$ cat src/rtl/code_player.sv
// -----------------------------------------------------------------------------
// code_player
//   Plays a latched code as a train of one-cycle button-press pulses, LSB
//   first. Each symbol becomes a pulse on b0_out (symbol 0) or b1_out
//   (symbol 1). Consecutive pulses are separated by GAP idle cycles. A single
//   done pulse follows normal completion. abort drops back to IDLE. reset_n
//   abandons any sequence at once.
//
// Parameters
//   MAX_LEN : maximum symbols per sequence (2..15)
//   GAP     : idle cycles between consecutive pulses (>= 1)
//
// Ports
//   clk          in   single clock, rising edge
//   reset_n      in   asynchronous active-low reset
//   start        in   play request, honoured only in IDLE
//   abort        in   terminate the current sequence
//   code         in   MAX_LEN symbols, bit i played i-th
//   code_len     in   number of symbols, clamped to MAX_LEN
//   b0_out       out  press pulse for symbol 0
//   b1_out       out  press pulse for symbol 1
//   busy         out  high in every non-IDLE state
//   done         out  one-cycle pulse on normal completion
//   hex_display  out  symbols emitted in the current/last sequence
// -----------------------------------------------------------------------------
module code_player #(
    parameter int MAX_LEN = 8,
    parameter int GAP     = 4
) (
    input  logic               clk,
    input  logic               reset_n,
    input  logic               start,
    input  logic               abort,
    input  logic [MAX_LEN-1:0] code,
    input  logic [3:0]         code_len,
    output logic               b0_out,
    output logic               b1_out,
    output logic               busy,
    output logic               done,
    output logic [3:0]         hex_display
);

    typedef enum logic [1:0] {
        S_IDLE,
        S_PULSE,
        S_GAP,
        S_DONE
    } state_t;

    // The gap counter is loaded with GAP-1 and counts down to zero.
    localparam int          GW    = (GAP > 1) ? $clog2(GAP) : 1;
    localparam logic [3:0]  MAX_L = 4'(MAX_LEN);
    localparam logic [GW-1:0] GAP_LOAD = GW'(GAP - 1);

    state_t               r_state;
    logic [MAX_LEN-1:0]   r_shift;
    logic [3:0]           r_len;
    logic [3:0]           r_count;
    logic [GW-1:0]        r_gap_cnt;

    state_t               w_state;
    logic [MAX_LEN-1:0]   w_shift;
    logic [3:0]           w_len;
    logic [3:0]           w_count;
    logic [GW-1:0]        w_gap_cnt;
    logic [3:0]           w_count_inc;

    assign w_count_inc = r_count + 4'd1;

    // Next-state and datapath update.
    // NOTE: every signal assigned here gets its hold value first, so no path
    // leaves it unassigned and no latch is inferred.
    always_comb begin
        w_state   = r_state;
        w_shift   = r_shift;
        w_len     = r_len;
        w_count   = r_count;
        w_gap_cnt = r_gap_cnt;

        unique case (r_state)
            S_IDLE: begin
                // abort outranks start while idle.
                if (start && !abort) begin
                    w_count = 4'd0;
                    if (code_len == 4'd0) begin
                        w_state = S_DONE;
                    end else begin
                        w_shift = code;
                        w_len   = (code_len > MAX_L) ? MAX_L : code_len;
                        w_state = S_PULSE;
                    end
                end
            end

            S_PULSE: begin
                // The pulse is already on the outputs this cycle, so it is
                // counted even when abort arrives alongside it.
                w_count = w_count_inc;
                if (abort) begin
                    w_state = S_IDLE;
                end else if (w_count_inc == r_len) begin
                    w_state = S_DONE;
                end else begin
                    w_state   = S_GAP;
                    w_gap_cnt = GAP_LOAD;
                end
            end

            S_GAP: begin
                if (abort) begin
                    w_state = S_IDLE;
                end else if (r_gap_cnt == '0) begin
                    w_shift = r_shift >> 1;
                    w_state = S_PULSE;
                end else begin
                    w_gap_cnt = r_gap_cnt - GW'(1);
                end
            end

            S_DONE: begin
                w_state = S_IDLE;
            end

            default: begin
                w_state = S_IDLE;
            end
        endcase
    end

    // NOTE: sequential state uses non-blocking assignments so every register
    // samples the pre-edge values of its neighbours.
    // NOTE: the shift register is small and fully reset so an abandoned code
    // never leaks into the next sequence.
    always_ff @(posedge clk or negedge reset_n) begin
        if (!reset_n) begin
            r_state   <= S_IDLE;
            r_shift   <= '0;
            r_len     <= 4'd0;
            r_count   <= 4'd0;
            r_gap_cnt <= '0;
        end else begin
            r_state   <= w_state;
            r_shift   <= w_shift;
            r_len     <= w_len;
            r_count   <= w_count;
            r_gap_cnt <= w_gap_cnt;
        end
    end

    // Outputs are decoded from registers only, so reset clears them at once.
    assign b0_out      = (r_state == S_PULSE) && !r_shift[0];
    assign b1_out      = (r_state == S_PULSE) &&  r_shift[0];
    assign busy        = (r_state != S_IDLE);
    assign done        = (r_state == S_DONE);
    assign hex_display = (r_count > MAX_L) ? MAX_L : r_count;

endmodule
$ cat config.mk
export PLATFORM = ihp-sg13g2
export DESIGN_NAME = code_player
export DESIGN_NICKNAME = d
export VERILOG_FILES = /design/src/rtl/code_player.sv
export SDC_FILE = /design/constraint.sdc
export NUM_CORES = 1
export LEC_CHECK = 0
export BUFFER_PORTS_ARGS = -buffer_cell sg13g2_buf_4
export CORE_AREA = 20 20 83 86
export DETAILED_ROUTE_END_ITERATION = 8
export DIE_AREA = 0 0 103 106
export PLACE_DENSITY = 0.89
export SETUP_SLACK_MARGIN = 0.3
export SYNTH_ARGS = -nofsm -noshare
export SYNTH_HDL_FRONTEND = slang
export SYNTH_SLANG_ARGS = --single-unit
$ cat constraint.sdc
create_clock -name clk -period 1.6 [get_ports clk]
set_input_delay 0.24 -clock clk [delete_from_list [all_inputs] [get_ports clk]]
set_output_delay 0.24 -clock clk [all_outputs]
set_load 0.02 [all_outputs]
== Word-level counts from Yosys, hierarchy flattened ==
Cells that the tools add are included.
Widths: inputs -> output; s select.

* Bits in registers: 20
* Bits of input ports: 16
* Output and inout port bits: 8
* Word-level logic and storage cells: 60

* Add/sub/neg operators: 2
* Order comparisons: 2
* Equal/unequal tests: 12
* Muxes and demuxes: 21
* Bitwise gates (word level): 1
* Reductions and logical operators: 17

{| class="wikitable"
|+ Operators with widths
! operator !! count
|-
| $mux 8 || 4
|-
| $mux 2 || 9
|-
| $pmux 8 s2 || 1
|-
| $ne 2x2->1 const B || 7
|-
| $mux 4 || 3
|-
| $reduce_and 5->1 || 2
|-
| $gt 4x4->1 const B || 2
|-
| $pmux 2 s4 || 1
|-
| $pmux 4 s2 || 1
|-
| $reduce_bool 2->1 || 4
|-
| $add 4x1->4 const B || 1
|-
| $eq 2x2->1 const B || 2
|-
| $eq 4x4->1 || 1
|-
| $logic_not 2->1 || 2
|-
| $logic_not 4->1 || 1
|-
| $pmux 2 s2 || 1
|-
| $reduce_and 2->1 || 2
|-
| $logic_and 1x1->1 || 3
|-
| $ne 3x3->1 const B || 1
|-
| $reduce_and 3->1 || 1
|-
| $eq 2x1->1 const B || 1
|-
| $logic_not 1->1 || 2
|-
| $sub 2x1->2 const B || 1
|-
| $mux 1 || 1
|-
| $not 1->1 || 1
|}

== Longest topological paths before layout ==
Gate-level depths: netlist of run 1.

* Word-level depth: 5
* Depth in mapped cells: 7
* Gate-level depth less buffers: 5

== Worst setup path after synthesis of run 1 ==
Ideal clock, no wire load.

* Path kind: reg-to-reg
* Start point: reg r_state[1]
* End point: reg r_shift[1]
* Library setup time: 0.122 ns
* Data arrival time: 0.867 ns
* Required time: 1.478 ns
* Slack: 0.611 ns
* Cell stages (with the launch flop): 6
* Path buffers: 1
* Period minus slack after synthesis: 0.989 ns
* Path through: dfrbpq_1 buf_16 nor2_2 a22oi_1 nor3_2 mux2_1

* Cells in the longest elaborated chain, start to end: 3
* Elaborated cells on any way between the ends: 9
* Classes of those cells: 5 x eq/ne; 1 x mux; 3 x reduce/logical

{| class="wikitable"
|+ RTL lines
! element !! RTL line !! source
|-
| start: declaration || 55 || <nowiki>state_t r_state;</nowiki>
|-
| start signal: assignment || 142 || <nowiki>r_state <= w_state;</nowiki>
|-
| $eq 2x2->1 / $logic_not 2->1 (equally long branches) || 80 || <nowiki>unique case (r_state)</nowiki>
|-
| $ne 2x2->1 (no line) / $reduce_bool 2->1 (equally long branches) || -- ||
|-
| $reduce_and 5->1 (no line) || -- ||
|-
| end signal: assignment || 143 || <nowiki>r_shift <= w_shift;</nowiki>
|-
| end: declaration || 56 || <nowiki>logic [MAX_LEN-1:0] r_shift;</nowiki>
|}

Several ways; a longest one is shown, not always the timed one.
A chain may end at the register's enable or synchronous reset.

== Worst setup path in the final report of run 1 ==
* Start point: reg r_state[0]
* End point: out b0_out

* Cells in the longest elaborated chain, start to end: 2

{| class="wikitable"
|+ RTL lines
! element !! RTL line !! source
|-
| $eq 2x1->1 || 151 || <nowiki>assign b0_out = (r_state == S_PULSE) && !r_shift[0];</nowiki>
|-
| $logic_and 1x1->1 || 151 ||
|-
| end: declaration || 36 || <nowiki>output logic b0_out,</nowiki>
|}

No other way between the ends.

==> results.md, run 1 <==
* I/O pins at 24
* Critical Path RT at between 1000 and 1500 ps
* Worst Path Buf+Inv at 2
* Crit-path leading delay family: buffers and inverters
* Mapped Cells at around 120
* CP arrival at ~960 ps
* Worst rel slew slack at 85.1%
* Pre-CTS setup slack at between 400 and 500 ps
* First-pass GRT wire length at roughly 6200 um
* Status: finished clean
* Fillers at between 150 and 200
* Worst-path clk slew at 70 ps
* Reg2Reg Depth at 3
* Remaining DRCs at 0
* Least-Margin Pin Slew at about 370 ps
* Largest fanout on the critical path at 8
* Initial DRC count at around 130
* Core Box Area at between 3000 and 4000 um^2
* Synth Area per Inst at roughly 17 um^2
* Via/cell ratio at about 6.3
* Row count at 16
* Post-DP HPWL at a little over 3000 um
* Worst reg-to-reg setup slack at between 400 and 500 ps
* Final worst slack at 399 ps
* Root Buffer Master: buf_2
* Fmax at roughly 830 MHz
* Starting Density at 57.1%
* Initial antenna violation count at 0
* Cell Chain, Critical Path: buf_1 > nand2_2 > nor2_1 > buf_4
* Hold_sp: abort
* N_diodes at 0
* CP Launch Type: register
* Routability cong. at between 0.5 and 0.6
* Drt pass-1 iters at 4
* RSZ-0062 raised after global routing: no
* Layout cell share with drive strength beyond 1 at around 28%
* Critical path destination: b0_out
* Slowest CP cell: dfrbpq_1
* WL/cell at 25.3 um
* Final Hold Vio Count at 0
* R2r startpoint: r_state[0]
* Cell Pwr Density at 652 nW/um^2
* Kind of critical path: register to primary output
* Die width at roughly 100 um
* Cells after DPL at 147
* Final setup vio count at 0
* Tap cell count at 0
* Max_cap viols at 0
* Worst setup path start: r_state[0]
* Pin count of the biggest net entering global routing at 9
* Number of synthesis warnings at 1
* Worst-Skew Late Latency at between 150 and 200 ps
* Min Hold Slack at approximately 210 ps
* Number of I/O port buffers at 23
* Mapped Nets at 140
* Sequential-to-total area share from yosys stat at approximately 45%
* Synthesis-to-finish area growth at 14.6%
* Vias at 954
* Top FF cell, synth: dfrbpq_1
* GRT Total Usage at between 5 and 6%
* Area after DPL at 2410 um^2
* Design Area, Final at about 2500 um^2
* Vias in the first global route at 960
* Deepest clock path buffer count at 2
* Final wirelength at between 3000 and 4000 um
* Antenna viol nets, final at 0
* Worst Setup End Kind: primary output
* Post-synthesis sequential element count at 20
* Final critical-path required period at around 1200 ps
* Library cells used by synthesis at 30
* Pins over their fanout limit at 0
* Netlist Area Pre-Place at around 2200 um^2
* CTS Hold Bufs at 0
* Worst path depth at 4
* Sum Neg Setup Slack at 0 ps
* VDD IR max at ~0.0037 V
* Max incr delay on CP at ~280 ps
* TritonCTS Sinks at 20
* Die Height at 106 um
* Worst r2r dst: r_shift[2]
* Clock buffer count from CTS at 5
* Die area at ~11,000 um^2
* Final global-route overflow total at 0
* Fin. max-slew vios at 0
* Worst Hold Class: primary input to register
* Leakage at 0.100 uW
* Htree depth at 2
* Post-Layout Cell Count at ~150
* Final Cycle Share at about 75%
* Nets@finish at between 150 and 200
* CTS tree: done
* Worst clock skew at around 9 ps
## cell usage in the layout, fill, tap and decap left out, types with 5 or more instances in the layout
cell type	instances
buf_2	6
nor3_1	6
o21ai_1	12
mux2_1	9
dfrbpq_1	20
nand2_1	8
nor2_1	9
mux2_2	6
a22oi_1	7
buf_4	23
buf_1	5
inv_1	7
## synth_stat cells (3+ instances only)
library cell | count | area share (%)
a21oi_1 | 3 | 1.3
a22oi_1 | 7 | 3.5
dfrbpq_1 | 20 | 45
inv_1 | 8 | 2.0
mux2_1 | 9 | 7.6
mux2_2 | 6 | 5.6
nand2_1 | 9 | 3.0
nand2b_1 | 3 | 1.3
nand3b_1 | 3 | 1.8
nor2_1 | 9 | 3.0
nor3_1 | 6 | 2.5
nor4_1 | 3 | 1.5
o21ai_1 | 12 | 5.1
## worst register-to-register path, delay by kind of cell, from the launching register on
kind / cells / stage delay (ps)
buffers and inverters: 1 / 170
and+or+nand+nor: 1 / 350
DFF: 1 / 250
muxes: 1 / 250
## registers in the layout, indices dropped and copies added (netlist names)
signal and cells:
r_len 4, r_gap_cnt 2, r_state 2, r_shift 8, r_count 4
## power breakdown
part	total (uW)	internal, uW	switching [uW]
clock network	167	62.3	105
logic	428	226	202
registers	1010	913	101
## how the worst min path moves through the flow
stage | to | slack, ps | cells past startpoint
floorplan | r_len[3] | 280 | 2
global placement | r_len[3] | 290 | 2
detailed placement | r_len[2] | 310 | 2
CTS | r_state[1] | 200 | 2
global route | r_len[2] | 190 | 2
finish | r_state[1] | 210 | 2
## repair_timing
action / in CTS / in global routing
setup buffers: 0 / 0
setup endpoints to repair: 1 / 2
resized for setup: 1 / 2
## routing by layer
metal,global-route usage (%),vias up,share of wire (%),wire [um]
Metal2,14.8,426,54,2080
Metal5,0,-,0,0
Metal4,0,0,2.3,89
Metal3,7.50,24,44,1680
Metal1,-,504,-,-
## per-stage QoR
stage	utilization, %	power (uW)
CTS	65.3	1610
finish	65.4	1610
global placement	64.0	1420
global route	65.4	1690
floorplan	-	1310
detailed placement	64.0	1450
## layout make-up
| type | count | area (um^2) | share of cell area [%] |
|---|---|---|---|
| multi-input combinational | 89 | 1000 | 40.5 |
| inverter | 9 | 63.5 | 2.57 |
| sequential | 20 | 980 | 39.7 |
| clock buffer | 5 | 45.4 | 1.84 |
| timing repair buffer | 29 | 379 | 15.4 |
## cell families (layout without fill, tap and decap cells)
| group | count (synthesis) | count (layout) | share of synthesized area (%) |
|---|---|---|---|
| simple gates | 46 | 46 | 19.4 |
| compound gates | 25 | 25 | 11.7 |
| flops | 20 | 20 | 45.5 |
| mux | 15 | 15 | 13.1 |
| buf+inv | 15 | 43 | 8.26 |
| xor+xnor | 3 | 3 | 2.02 |
Note: power is estimated with default switching activity, not from simulation.
==> inputs of run 2 (changes only) <==
Settings changed: CORE_AREA 20 20 83 86 to not set, CORE_MARGIN set to 20, CORE_UTILIZATION set to 55, DIE_AREA 0 0 103 106 to not set.
Clock period 1.6 ns to 1.2 ns, I/O delays scaled along.
==> run 2 against run 1 <==
Worst hold slack worse by 66 ps. Highest routed layer is now Metal5. Count of clock-buffer cells in the layout is 3 higher. Clock skew is 12 ps higher. Largest power group unchanged. Critical path depth is 2 higher. Largest cell class unchanged. Critical path type is now register to register. Sequential power is 37% higher.
==> results.md, run 2 (synthesis results as in run 1) <==
* Starting Density at 60.9%
* Design Area, Final at between 2000 and 3000 um^2
* Max reg flops at 8
* Fmax at between 900 and 1000 MHz
* Final Cycle Share at a little over four fifths
* Via/cell ratio at 6.27
* Layout cell share with drive strength beyond 1 at 39.2%
* Worst reg-to-reg setup slack at 180 ps
* Clock buffer count from CTS at 5
* Pins over their fanout limit at 0
* Worst Setup End Kind: register
* Leakage at slightly below 0.07 uW
* CTS tree: done
* Post-Layout Cell Count at approximately 180
* Max_cap viols at 0
* Metal2 usage at around 15%
* Final wirelength at around 4600 um
* WL Metal4 at around 300 um
* WL/cell at between 20 and 30 um
* Worst-path clk slew at 80 ps
* Drt pass-1 iters at 4
* Post-DP HPWL at 2940 um
* Die Height at roughly 100 um
* Worst Hold Class: primary input to register
* Remaining DRCs at 0
* Cell Pwr Density at roughly 840 nW/um^2
* Final setup vio count at 0
* Metal2 WL at between 2000 and 2500 um
* GRT Total Usage at under 10%
* Die area at 10,500 um^2
* Most flops, register: r_shift
* RSZ-0062 raised after global routing: yes
* Final global-route overflow total at 0
* Top Usage Layer GRT: Metal2
* CP arrival at ~1100 ps
* Vias at 1,134
* Row count at 15
* Final critical-path required period at roughly 1000 ps
* Reg2Reg Depth at 6
* Sum Neg Setup Slack at 0 ps
* Htree depth at 2
* Most common cell after layout, fill and taps aside: buf_1
* Fin. max-slew vios at 0
* Pin count of the biggest net entering global routing at 9
* Cells after DPL at approximately 150
* Vias in the first global route at approximately 1,000
* Min-Delay Path Depth at 2
* Final Hold Vio Count at 0
* Initial DRC count at around 140
* Worst rel slew slack at around nine tenths
* Least-Margin Pin Slew at between 200 and 250 ps
* CTS Hold Bufs at 0
* Kind of critical path: register to register
* Synthesis-to-finish area growth at 37.7%
* Worst-Skew Late Latency at 210 ps
* Metal3 Resource Use GR at between 8 and 9%
* Core Box Area at 3540 um^2
* GR Util Metal4 at 0%
* Worst clock skew at just over 20 ps
* Routability cong. at 0.537
* Most frequent cells in the layout: 22 x buf_1, 20 x buf_4, 12 x o21ai_1, 12 x buf_8, 12 x dfrbpq_1
* Number of I/O port buffers at 23
* Antenna viol nets, final at 0
* Root Buffer Master: buf_2
* CP Launch Type: register
* VDD IR max at roughly 0.0065 V
* Critical Path RT at 1290 ps
* First-pass GRT wire length at 6340 um
* TritonCTS Sinks at 20
* Status: finished clean
* Nets@finish at slightly below 200
* I/O pins at 24
* WL Metal3 at between 1500 and 2000 um
* Largest fanout on the critical path at 4
* Deepest clock path buffer count at 2
* Initial antenna violation count at 0
* Area after DPL at 2430 um^2
* N_diodes at 0
* Regs by FF count: r_shift x8, r_count x4, r_len x4
* Die width at roughly 100 um
* Tap cell count at 0
==> run 2: worst max-delay path, stage by stage (launching register included) <==
cell and delay (ps):
dfrbpq_2 220, buf_1 90, buf_8 80, nand3_1 120, xnor2_1 150, nor4_1 130, or2_1 120
==> run 2: worst paths after layout <==
check | from | to
min in group asynchronous | reset_n | r_shift[5]
setup / recovery | r_count[2] | r_state[0]
setup reg to reg | r_count[2] | r_state[0]
max in group asynchronous | reset_n | r_len[1]
hold / removal | code_len[3] | r_len[0]
hold reg to reg | r_len[2] | r_len[2]
==> run 2: repair_timing <==
action                     in CTS  in global routing
resized for setup              20                 21
setup buffers                   8                 17
pin swaps                       4                 12
setup endpoints to repair      18                 23
==> run 2: layout make-up <==
class,count,area [um^2]
Sequential cell,20,994
Inverter,9,76.2
Multi-Input combinational cell,89,1050
Timing Repair Buffer,55,784
Clock buffer,8,67.1
Fill cell,111,572
==> run 2: power breakdown <==
group,internal [uW],switching [uW]
logic,499,345
clock network,111,153
registers,1230,149
==> run 2: per-stage QoR <==
stage	hold WS, ps	setup WS [ps]	power, uW	util, %
after global routing	125	121	2600	83.8
after detailed placement	296	64.5	1930	68.6
final	144	182	2490	83.8
after global placement	295	108	1890	68.6
after floorplan	261	219	1750	-
after CTS	146	232	2260	75.7
==> run 2: routing by layer <==
layer | vias up | part of all wire [%]
Metal5 | - | 0.35
Metal1 | 563 | -
Metal2 | 501 | 53
Metal3 | 64 | 39
Metal4 | 6 | 6.7
==> inputs of run 3 (changes only) <==
Settings changed: ABC_AREA set to 1, CORE_AREA set to 20 20 83 86, CORE_MARGIN 20 to not set, CORE_UTILIZATION 55 to not set, DIE_AREA set to 0 0 103 106, PLACE_DENSITY 0.89 to 0.88.
Clock period 1.2 ns to 1.05 ns, I/O delays scaled along.
==> run 3 against run 2 <==
The run now ends with setup timing unresolved. Routed wire length up 30%. Critical path depth rose by 5. First-iteration DRC count shrank 16%. Sequential power increased by 22%. Clock skew down 13 ps. Area after synthesis shrank 2.0%. Worst setup slack worse by 280 ps. Global-route usage is 0.69 points higher. Clock power up 16%. Combinational power increased by 140%. Sequential cell count did not move. Die area rose by 3.8%. Largest cell class unchanged.
==> results.md, run 3 <==
* Status: finished, violations left
* Failing checks: setup timing
* PnR Total Power at 4040 uW
* Row count at 16
* Die width at 103 um
* Post-DP HPWL at ~3200 um
* Worst-Skew Late Latency at about 190 ps
* Xor-xnor portion of the synthesized cell area at less than 1%
* Post-synth top area share at roughly 46%
* Pins over their fanout limit at 0
* CP Launch Type: register
* Via/cell ratio at roughly 6
* Sum Neg Setup Slack at -389 ps
* Most used standard cell by instance count after synthesis: nand2_1
* Initial DRC count at 121
* Top FF cell, synth: dfrbpq_1
* Critical path destination: r_gap_cnt[1]
* Vias in the first global route at between 1,000 and 1,500
* Tap cell count at 0
* Kind of critical path: register to register
* Final setup vio count at 8
* Worst Setup End Kind: register
* Compound-Gate Fraction of Synth Area at about 14%
* Worst r2r dst: r_gap_cnt[1]
* Worst setup path start: r_count[0]
* WL/cell at 26.1 um
* Sequential-to-total area share from yosys stat at 46.4%
* Antenna viol nets, final at 0
* Vias at between 1,000 and 1,500
* Final wirelength at between 5000 and 6000 um
* Cells after DPL at roughly 190
* Final Cycle Share at 109%
* Simple-Gate Fraction of Synth Area at ~28%
* Reg2Reg Depth at 11
* Min-Delay Path Depth at 3
* Max_cap viols at 0
* Cell taking the most area after synthesis: dfrbpq_1
* Worst Hold Class: primary input to register
* Fmax at ~870 MHz
* Cell Pwr Density at roughly 1300 nW/um^2
* Layout cell share with drive strength beyond 1 at 45.8%
* Most flops, register: r_shift
* Worst reg-to-reg setup slack at -100 ps
* Mux share of post-synthesis cell area at 0%
* Die Height at roughly 110 um
* Netlist Area Pre-Place at between 2000 and 2500 um^2
* VDD IR max at about 0.012 V
* Initial antenna violation count at 0
* Final worst slack at -99.4 ps
* GRT Total Usage at about 6.2%
* CTS tree: done
* Regs by FF count: r_shift x8, r_count x4, r_len x4
* Final global-route overflow total at 0
* CP arrival at 1230 ps
* Final Hold Vio Count at 0
* Root Buffer Master: buf_2
* Post-Layout Cell Count at 227
* Largest family of logic cells by synthesized area: simple AND/OR/NAND/NOR gates
* Most frequent cells after synthesis: 39 x nand2_1, 28 x inv_1, 20 x dfrbpq_1, 18 x o21ai_1, 17 x nor2_1
* Synthesis-to-finish area growth at 51.5%
* Final critical-path required period at 1150 ps
* Nets@finish at between 200 and 250
* Number of synthesis warnings at 1
* Mapped Nets at approximately 180
* Clock buffer count from CTS at 5
* Most common cell after layout, fill and taps aside: nand2_2
* I/O pins at 24
* Synth Area per Inst at 13.1 um^2
* Least-Margin Pin Slew at about 250 ps
* Post-synthesis sequential element count at 20
* Critical Path RT at between 1000 and 1500 ps
* CTS Hold Bufs at 0
* Worst-path clk slew at around 70 ps
* First-pass GRT wire length at approximately 7500 um
* Die area at between 10,000 and 15,000 um^2
* Largest fanout on the critical path at 5
* Remaining DRCs at 0
* Mapped Cells at 161
* Deepest clock path buffer count at 2
* Leakage at between 0.07 and 0.08 uW
* Htree depth at 2
* Fin. max-slew vios at 0
* N_diodes at 0
* Worst rel slew slack at between 80% and 90%
* Core Box Area at about 3800 um^2
* Pin count of the biggest net entering global routing at 9
* Routability cong. at ~0.50
* Most area-consuming cells after synthesis: dfrbpq_1 46%, nand2_1 13%, o21ai_1 7.7%
* Library cells used by synthesis at 19
* Pre-CTS setup slack at -15.1 ps
* Most frequent cells in the layout: 30 x nand2_2, 25 x buf_1, 23 x inv_1, 18 x o21ai_1, 18 x buf_4
* TritonCTS Sinks at 20
* Max reg flops at 8
* Number of I/O port buffers at 23
* Drt pass-1 iters at 4
* Worst clock skew at around 7.5 ps
* Starting Density at 55.9%
* R2r startpoint: r_count[0]
* RSZ-0062 raised after global routing: yes
run 3: cell count changes after synthesis, moves of 6 or more:
cell and change:
nor3_1 -6, mux2_1 -9, o21ai_1 +6, inv_1 +20, mux2_2 -6, nand2_1 +30
nor2_1 +8, a21oi_1 +8, a22oi_1 -7, nand3_1 +6
run 3: cell families after synthesis:
logic type	count (synthesis)
AOI/OAI and AO/OA	31
DFF	20
buffers and inverters	35
xor gates and xnor gates	1
and+or+nand+nor	74
run 3: layer usage:
| layer | vias to the layer above | share of wire, % | GRT usage [%] | wire length, um |
|---|---|---|---|---|
| Metal1 | 650 | - | - | - |
| Metal2 | 652 | 54 | 17.7 | 3210 |
| Metal3 | 99 | 36 | 8.33 | 2130 |
| Metal4 | 2 | 9.9 | 0.368 | 585 |
| Metal5 | - | 0.13 | 0 | 8 |
run 3: how the worst min path moves through the flow:
stage	from	end	slack [ps]
floorplan	abort	r_state[0]	240
global placement	r_gap_cnt[1]	r_gap_cnt[1]	280
detailed placement	r_shift[1]	r_shift[1]	290
CTS	code[7]	r_shift[7]	130
global route	code_len[1]	r_len[1]	130
finish	code[7]	r_shift[7]	150
run 3: cell type report:
class / instances / area [um^2]
inverters: 31 / 187
clock buffers: 8 / 67.1
multi-input cells: 106 / 1040
flip-flops and latches: 20 / 991
repair buffers: 62 / 911
fillers: 116 / 577
run 3: where the power goes:
| group | total (uW) | internal (uW) | switching (uW) |
|---|---|---|---|
| Combinational | 2050 | 1010 | 1040 |
| Sequential | 1680 | 1510 | 170 |
| Clock | 306 | 127 | 179 |
| Total | 4040 | 2650 | 1390 |
run 3: worst max-delay path: stages (launching register included):
cell and delay [ps]:
dfrbpq_2 220, buf_1 100, nand4_1 170, nand2_2 60, nand2b_1 80, nand2_2 50, nand2_2 60, nand2_2 40
nand2_2 80, nand2_2 50, nand2_1 60, nand2_1 50
run 3: timing repair:
action | CTS | global route
resized for setup | 41 | 27
pin swaps | 12 | 13
setup buffers | 13 | 14
endpoints found under the setup margin | 28 | 28
run 3: stage by stage:
step	util (%)	hold WS (ps)	area, um^2
after floorplan	-	238	2170
after global placement	66.8	278	2520
after detailed placement	66.8	289	2520
after CTS	76.6	128	2890
after global routing	84.7	134	3200
final	84.7	145	3200
